==> config.mk <==
export PLATFORM = ihp-sg13g2
export DESIGN_NAME = div_flat
export DESIGN_NICKNAME = d
export VERILOG_FILES = /design/src/rtl/div_pkg.sv /design/src/rtl/div_if.sv /design/src/rtl/div_abs.sv /design/src/rtl/div.sv /design/src/flat_wrapper.sv
export SDC_FILE = /design/constraint.sdc
export NUM_CORES = 1
export LEC_CHECK = 0
export ABC_CLOCK_PERIOD_IN_PS = 8990
export BUFFER_PORTS_ARGS = -buffer_cell sg13g2_buf_2
export CAP_MARGIN = 5
export CORE_MARGIN = 24
export CORE_UTILIZATION = 25
export CTS_CLUSTER_SIZE = 8
export DETAILED_ROUTE_END_ITERATION = 6
export PLACE_DENSITY = 0.42
export SLEW_MARGIN = 20
export SYNTH_ARGS = -nofsm -noshare
export SYNTH_HDL_FRONTEND = slang
export SYNTH_SLANG_ARGS = --single-unit
==> constraint.sdc <==
create_clock -name clk -period 8.99 [get_ports clk]
set_input_delay 1.798 -clock clk [delete_from_list [all_inputs] [get_ports clk]]
set_output_delay 1.798 -clock clk [all_outputs]
set_load 0.02 [all_outputs]
==> src/rtl/div_pkg.sv <==
// Shared constants and types for the multi-cycle restoring divider.
package div_pkg;

   localparam int DIV_WIDTH = 32;

   function automatic int cnt_w(input int width);
      return $clog2(width + 1);
   endfunction

   localparam int CNT_W = cnt_w(DIV_WIDTH);

   typedef enum logic [1:0] {
      S_LOAD = 2'd0,
      S_RUN  = 2'd1,
      S_FIX  = 2'd2,
      S_DONE = 2'd3
   } div_state_t;

endpackage

==> src/rtl/div_if.sv <==
// Operand/result bundle between the datapath sequencer (master) and the divider (slave).
interface div_if
   import div_pkg::*;
#(
   parameter int WIDTH = DIV_WIDTH
);
   logic [WIDTH-1:0] a;
   logic [WIDTH-1:0] b;
   logic             signdiv;
   logic [WIDTH-1:0] q;
   logic [WIDTH-1:0] r;
   logic             done;

   modport master (output a, b, signdiv, input q, r, done);
   modport slave  (input a, b, signdiv, output q, r, done);
endinterface

==> src/rtl/div_abs.sv <==
// Conditional two's-complement negate, used for operand magnitudes and result sign fix-up.
module div_abs
   import div_pkg::*;
#(
   parameter int WIDTH = DIV_WIDTH
) (
   input  logic [WIDTH-1:0] x,
   input  logic             neg,
   output logic [WIDTH-1:0] y
);
   assign y = neg ? -x : x;
endmodule

==> src/rtl/div.sv <==
// Multi-cycle restoring divider for DIV/DIVU; one quotient bit per clock, results held until reset.
//   state  | meaning
//   S_LOAD | capture operand magnitudes, sign flags and div-by-zero flag
//   S_RUN  | one shift/trial-subtract step per edge, WIDTH steps
//   S_FIX  | apply result signs, register q/r, raise done
//   S_DONE | hold results; only divrst leaves this state
module div
   import div_pkg::*;
#(
   parameter int WIDTH = DIV_WIDTH
) (
   input logic clk,
   input logic divrst,
   div_if.slave bus
);
   localparam int CW = cnt_w(WIDTH);

   div_state_t       state, state_nxt;
   logic [CW-1:0]    cnt;
   logic [WIDTH-1:0] rem, dvd, dvs, qsr, a_raw;
   logic             neg_q, neg_r, dz;
   logic [WIDTH-1:0] a_mag, b_mag, q_fix, r_fix, diff;
   logic [WIDTH:0]   part;
   logic             ge;

   div_abs #(.WIDTH(WIDTH)) u_abs_a (.x(bus.a), .neg(bus.signdiv & bus.a[WIDTH-1]), .y(a_mag));
   div_abs #(.WIDTH(WIDTH)) u_abs_b (.x(bus.b), .neg(bus.signdiv & bus.b[WIDTH-1]), .y(b_mag));
   div_abs #(.WIDTH(WIDTH)) u_fix_q (.x(qsr),   .neg(neg_q),                        .y(q_fix));
   div_abs #(.WIDTH(WIDTH)) u_fix_r (.x(rem),   .neg(neg_r),                        .y(r_fix));

   // Partial remainder is one bit wider than the divisor after the shift; when the
   // trial succeeds the true difference is below the divisor, so the low bits suffice.
   assign part = {rem, dvd[WIDTH-1]};
   assign ge   = (part >= {1'b0, dvs});
   assign diff = part[WIDTH-1:0] - dvs;

   always_ff @(posedge clk or posedge divrst) begin
      if (divrst) state <= S_LOAD;
      else        state <= state_nxt;
   end

   always_comb begin
      state_nxt = state;
      case (state)
         S_LOAD: state_nxt = S_RUN;
         S_RUN:  if (cnt == CW'(1)) state_nxt = S_FIX;
         S_FIX:  state_nxt = S_DONE;
         S_DONE: state_nxt = S_DONE;
         default: state_nxt = S_LOAD;
      endcase
   end

   always_ff @(posedge clk or posedge divrst) begin
      if (divrst) begin
         cnt      <= '0;
         rem      <= '0;
         dvd      <= '0;
         dvs      <= '0;
         qsr      <= '0;
         a_raw    <= '0;
         neg_q    <= 1'b0;
         neg_r    <= 1'b0;
         dz       <= 1'b0;
         bus.q    <= '0;
         bus.r    <= '0;
         bus.done <= 1'b0;
      end else begin
         case (state)
            S_LOAD: begin
               dvd   <= a_mag;
               dvs   <= b_mag;
               rem   <= '0;
               qsr   <= '0;
               a_raw <= bus.a;
               neg_q <= bus.signdiv & (bus.a[WIDTH-1] ^ bus.b[WIDTH-1]);
               neg_r <= bus.signdiv & bus.a[WIDTH-1];
               dz    <= (bus.b == '0);
               cnt   <= CW'(WIDTH);
            end
            S_RUN: begin
               dvd <= {dvd[WIDTH-2:0], 1'b0};
               rem <= ge ? diff : part[WIDTH-1:0];
               qsr <= {qsr[WIDTH-2:0], ge};
               cnt <= cnt - CW'(1);
            end
            S_FIX: begin
               // Divide-by-zero bypasses sign fix-up: all-ones quotient, raw dividend remainder.
               bus.q    <= dz ? '1 : q_fix;
               bus.r    <= dz ? a_raw : r_fix;
               bus.done <= 1'b1;
            end
            default: ;
         endcase
      end
   end
endmodule

==> src/flat_wrapper.sv <==
// flat-port wrapper written by rule: the top's interface ports become plain ports
module div_flat import div_pkg::*;
#(
   parameter int WIDTH = DIV_WIDTH
)
  (clk, divrst, bus_a, bus_b, bus_signdiv, bus_q, bus_r, bus_done);
  div_if #(.WIDTH(WIDTH)) bus_i ();
  input logic clk;
  input logic divrst;
  input wire logic [$bits(bus_i.a)-1:0] bus_a;
  input wire logic [$bits(bus_i.b)-1:0] bus_b;
  input wire logic [$bits(bus_i.signdiv)-1:0] bus_signdiv;
  output wire logic [$bits(bus_i.q)-1:0] bus_q;
  output wire logic [$bits(bus_i.r)-1:0] bus_r;
  output wire logic [$bits(bus_i.done)-1:0] bus_done;
  assign bus_i.a = bus_a;
  assign bus_i.b = bus_b;
  assign bus_i.signdiv = bus_signdiv;
  assign bus_q = bus_i.q;
  assign bus_r = bus_i.r;
  assign bus_done = bus_i.done;
  div #(.WIDTH(WIDTH)) u_core (.clk(clk), .divrst(divrst), .bus(bus_i));
endmodule
Word level (Yosys, flattened, before mapping)
Cells that the tools add are included.
{ "word_totals": {"register_bits": 236, "in_bits": 67, "output_inout_bits": 65, "wordCells": 46} }
{ "op_classes": {"n_addsub": 6, "n_lt_le_gt_ge": 1, "eq_ne": 5, "n_mux": 13, "n_bitwise": 4, "n_reduce_logical": 4} }
{ "op_table": {"columns": ["op", "count"], "rows": [
  ["32-bit two-way mux", 7],
  ["32-bit case mux with 2 select lines", 3],
  ["32-bit negation", 4],
  ["33-bit by 32-bit greater-or-equal comparator with 1-bit output", 1],
  ["32-bit zero test", 1],
  ["32-bit subtractor", 1],
  ["6-bit case mux with 2 select lines", 1],
  ["6-bit by 1-bit equality test with 1-bit output (second input constant)", 1],
  ["2-bit case mux with 3 select lines", 1],
  ["6-bit by 1-bit subtractor with 6-bit output (second input constant)", 1],
  ["2-bit equality test (second input constant)", 2],
  ["1-bit AND", 3],
  ["2-bit by 1-bit equality test with 1-bit output (second input constant)", 1],
  ["2-bit zero test", 1],
  ["2-bit two-way mux", 1],
  ["2-bit by 1-bit != test with 1-bit output (second input constant)", 1],
  ["2-bit nonzero test", 1],
  ["2-bit OR reduction", 1],
  ["1-bit bitwise XOR", 1]
]} }

Logic depth before layout (Yosys ltp)
{ "depth": {"word_depth": 3, "depth_mapped": 18} }

Cells and area by module
From an unflattened synthesis, not the netlist that was laid out.
{ "unflattened": {"cells_unflattened": 1700, "hier_area_um2": 26052.7} }
{ "modules_own_cells": {"columns": ["mod", "n_inst", "cells_each", "area_each_um2", "seq_area_each_um2"], "rows": [
  ["div", 1, 1316, 21792.5, 11561.4],
  ["div_abs", 4, 96, 1065.1, 0.0]
]} }

Least setup slack after synthesis
Ideal clock, no wire load.
{ "synth_timing": {"kind": "input to register", "from": "in bus_a[1]", "to": "reg u_core.dvd[29]", "setup_ns": 0.118, "t_arrival_ns": 3.635, "path_slack_ns": 5.237, "cell_stages": 16, "path_cell_list": "buf_16 > nor4_2 > nand4_1 > buf_4 > nor4_2 > nand4_1 > nor3_2 > nand3b_1 > buf_4 > or4_1 > buf_4 > nor3_2 > a21oi_2 > xnor2_1 > o21ai_1 > mux2_1"} }
{ "synth_between": {"elab_chain_cells": 3} }
{ "synth_lines": {"columns": ["element", "line", "source"], "rows": [
  ["from (decl)", "flat_wrapper.sv:10", "input wire logic [$bits(bus_i.a)-1:0] bus_a;"],
  ["32-bit negation", "div_abs.sv:11", "assign y = neg ? -x : x;"],
  ["32-bit two-way mux", "div_abs.sv:11", null],
  ["32-bit case mux with 2 select lines", "div.sv:68", "case (state)"],
  ["to (signal assigned)", "div.sv:70", "dvd <= a_mag;"],
  ["to (signal assigned)", "div.sv:81", "dvd <= {dvd[WIDTH-2:0], 1'b0};"],
  ["to (decl)", "div.sv:20", "logic [WIDTH-1:0] rem, dvd, dvs, qsr, a_raw;"]
]} }
No other way between the ends.
A chain may end at the register's enable or synchronous reset.

Worst setup path after layout
Ends and elaborated chain as after synthesis.

==> impl_metrics.ini <==
[cells_and_area]
final_net_count = 1967
fraction_of_final_layout_cells_with_drive_strength_greater_than_1_pct = 9.94
insertedDiodeCount = 0
most_frequent_standard_cell_in_the_layout_excluding_fill_and_tap_cells = dfrbpq_1
commonest_cells_after_routing_fill_and_taps_aside = 236 x dfrbpq_1, 218 x nand2_1, 215 x o21ai_1
areaGrowthSynthToFinish_pct = 8.55

[power]
clock_power_share_pct = 27.1
vdd_ir_drop_max_uv = 4870
cellLeakagePower_uw = 4.86
swShare_pct = 27.5
power_density_nw_per_um2 = 131
power.combinational.fraction_pct = 24.3
internal-power_uw = 2720
power.net_switching_uw = 1030
finalPower_uw = 3760
power.share.sequential_pct = 48.7

[routing]
finalWirelength_mm = 60.3
detailroute.via_count = 11973
drt_drc_violations_left = 0
dr.pass1.iters = 4
viasPerCell = 6.30
drt-wirelength-per-cell_microns = 31.7
dr.first_iter.drc_count = 444
antenna_left = 0

[setup_path]
crit_arrival_ns = 4.11
worstSetupEndpointType = flop
worstPathRequired_ns = 9.14
timing.critical_path.from_type = input pin
worstSetupPathType = input pin to flop
path_max_fanout = 5

[synth]
most_area_consuming_cells_after_synthesis = dfrbpq_1 44%, o21ai_1 7.4%, nand2_1 6.0%
synthesis.area_per_instance_sq_um = 14.7
yosys.area.top_type_share_pct = 43.9
yosysUniqueCellTypes = 36
ys_warn_count = 1
netlist_area_sq_um = 26300
synth_flop_cell = dfrbpq_1
synthesis.instances = 1798
yosys_register_bits = 236
ys_seq_area_share_pct = 43.9
synth_area_leader_cell = dfrbpq_1
synth.net_count = 1865

[job]
max_cap_violations = 0

[clock_network]
clock-sinks = 236
clkTransAtPathRegs_ns = 0.02
cts-hold-fix-buffers = 0
tritoncts = done
ctsHtreeMaxLevel = 3
clk_path_buf_depth = 3
number_of_gates_resized_after_cts = 0
clock-root-buffer = buf_16
post_cts_setup_repair_buffer_count = 0
numCtsBuffers = 39
insertion_delay_ns = 0.27

[timing]
setup_total_negative_slack_ns = 0
drv_fanout = 0
fin_crit_sh_pct = 44.0
fmax_mhz = 253
hold_violations = 0
finalSetupViolations = 0
slew_headroom_pct = 80.8
final-max-slew-violation-count = 0
layout_min_cycle_time_ns = 3.96
worst_slew_pin_slew_ns = 0.481
clock_skew_ns = 0.00871
grt_setup_unrepaired = no

[global_route]
total_routing_usage_gr_pct = 5.64
globalRoute.totalOverflow = 0
pin_count_of_the_biggest_net_entering_global_routing = 9
initial_antenna_violation_count = 0
grt_first_pass_wirelength_mm = 90.1
first_global_vias = 12515

[hold_path]
hp-class = flop to flop

[die]
core_area_sq_um = 104000
floorplan.tapcells = 0
initial_utilization_pct = 25.3
core.rowCount = 85
floorplan.io_pins = 132
die_w_microns = 373
dieArea_sq_um = 139000
die_height_microns = 373

[place]
detailedPlacementHpwl_mm = 48.0
gp_routability_congestion = 0.485
number_of_input_and_output_port_buffers_inserted = 131

[status]
outcome = finished, final reports clean
[Yosys cell counts, types with 2 or more instances]
library cell and count:
mux2_1 33, nand3_1 18, and3_1 4, or3_1 13, or4_1 12, nand2_2 2
a21o_1 16, or2_1 16, buf_2 24, buf_1 182, nor4_2 8, dfrbpq_1 236
nor4_1 16, nor3_1 32, inv_1 124, a21oi_1 92, nor2_1 148, buf_8 2
a221oi_1 15, nand4_1 8, nor3_2 3, nand2b_1 41, xor2_1 80, o21ai_1 215
buf_16 3, nor2b_1 31, and2_1 13, nand3b_1 3, a22oi_1 83, buf_4 15
xnor2_1 88, nand2_1 218
[registers in the layout, indices dropped and copies added (netlist names), 2 cells and up]
name,count
u_core.rem,32
u_core.cnt,6
u_core.bus.r,32
u_core.a_raw,32
u_core.state,2
u_core.qsr,32
u_core.dvd,32
u_core.bus.q,32
u_core.dvs,32
[stage by stage]
stage / cell area, sq um / cells / hold slack, ns / utilization, % / setup slack [ns]
2_1_floorplan: 26300 / 1798 / 0.263 / - / 2.99
3_3_place_gp: 26700 / 1859 / 0.275 / 25.6 / 4.78
3_5_place_dp: 26700 / 1859 / 0.277 / 25.6 / 4.74
4_1_cts: 28600 / 1901 / 0.286 / 27.4 / 5.05
5_1_grt: 28600 / 1901 / 0.297 / 27.4 / 4.77
6_report: 28600 / 1901 / 0.282 / 27.4 / 5.03
[worst paths after layout]
kind | start | endpoint | slack, ns | cells after the start
worst max-delay path | bus_a[1] | u_core.dvd[29]$_DFFE_PP0P_ | 5.03 | 13
worst min-delay path | u_core.bus.r[9]$_DFFE_PP0P_ | u_core.bus.r[9]$_DFFE_PP0P_ | 0.28 | 2
worst max register to register | u_core.rem[4]$_DFFE_PP0P_ | u_core.rem[15]$_DFFE_PP0P_ | 5.98 | 14
worst min register to register | u_core.bus.r[9]$_DFFE_PP0P_ | u_core.bus.r[9]$_DFFE_PP0P_ | 0.28 | 2
max in group asynchronous | divrst | u_core.bus.r[13]$_DFFE_PP0P_ | 5.67 | 8
min in group asynchronous | divrst | u_core.qsr[2]$_DFFE_PP0P_ | 1.84 | 2
[power by group through the flow]
| stage | clock [uW] | combinational [uW] | sequential [uW] |
|---|---|---|---|
| 2_1_floorplan | 0 | 717 | 1790 |
| 3_3_place_gp | 0 | 916 | 1840 |
| 3_5_place_dp | 0 | 919 | 1840 |
| 5_1_grt | 1070 | 1030 | 1860 |
| 4_1_cts | 1030 | 924 | 1840 |
| 6_report | 1020 | 912 | 1830 |
[worst max-delay path, stage by stage]
cell	delay, ns
buf_2	0.10
nor4_2	0.21
nand4_1	0.32
nor4_2	0.26
nand4_1	0.25
nor3_2	0.17
nand3b_1	0.19
or4_1	0.25
nor3_2	0.16
a21oi_2	0.10
xnor2_1	0.10
o21ai_1	0.09
mux2_1	0.12
[cell families (layout without fill, tap and decap cells)]
family	after synthesis	count (layout)	share of synthesized area (%)
buffers and inverters	350	453	9.93
muxes	34	34	2.35
and+or+nand+nor	588	588	18.9
DFF	236	236	43.9
AOI/OAI and AO/OA	422	422	15.6
xor gates and xnor gates	168	168	9.26
[cell type report]
| cell class | count | area, sq um |
|---|---|---|
| Clock buffer | 41 | 1860 |
| Clock inverter | 1 | 10.9 |
| Fill cell | 7130 | 75700 |
| Inverter | 124 | 675 |
| Multi-Input combinational cell | 1212 | 12200 |
| Sequential cell | 236 | 11600 |
| Timing Repair Buffer | 287 | 2320 |
[per-layer routing]
| metal | vias to the layer above | wire length [microns] | part of all wire [%] | global-route usage, % |
|---|---|---|---|---|
| Metal1 | 6274 | - | - | - |
| Metal5 | - | 42 | 0.070 | 0 |
| Metal2 | 5554 | 31100 | 51 | 13.0 |
| Metal4 | 2 | 717 | 1.2 | 0 |
| Metal3 | 143 | 28500 | 47 | 9.81 |
Power figures use the tool's default switching activity.
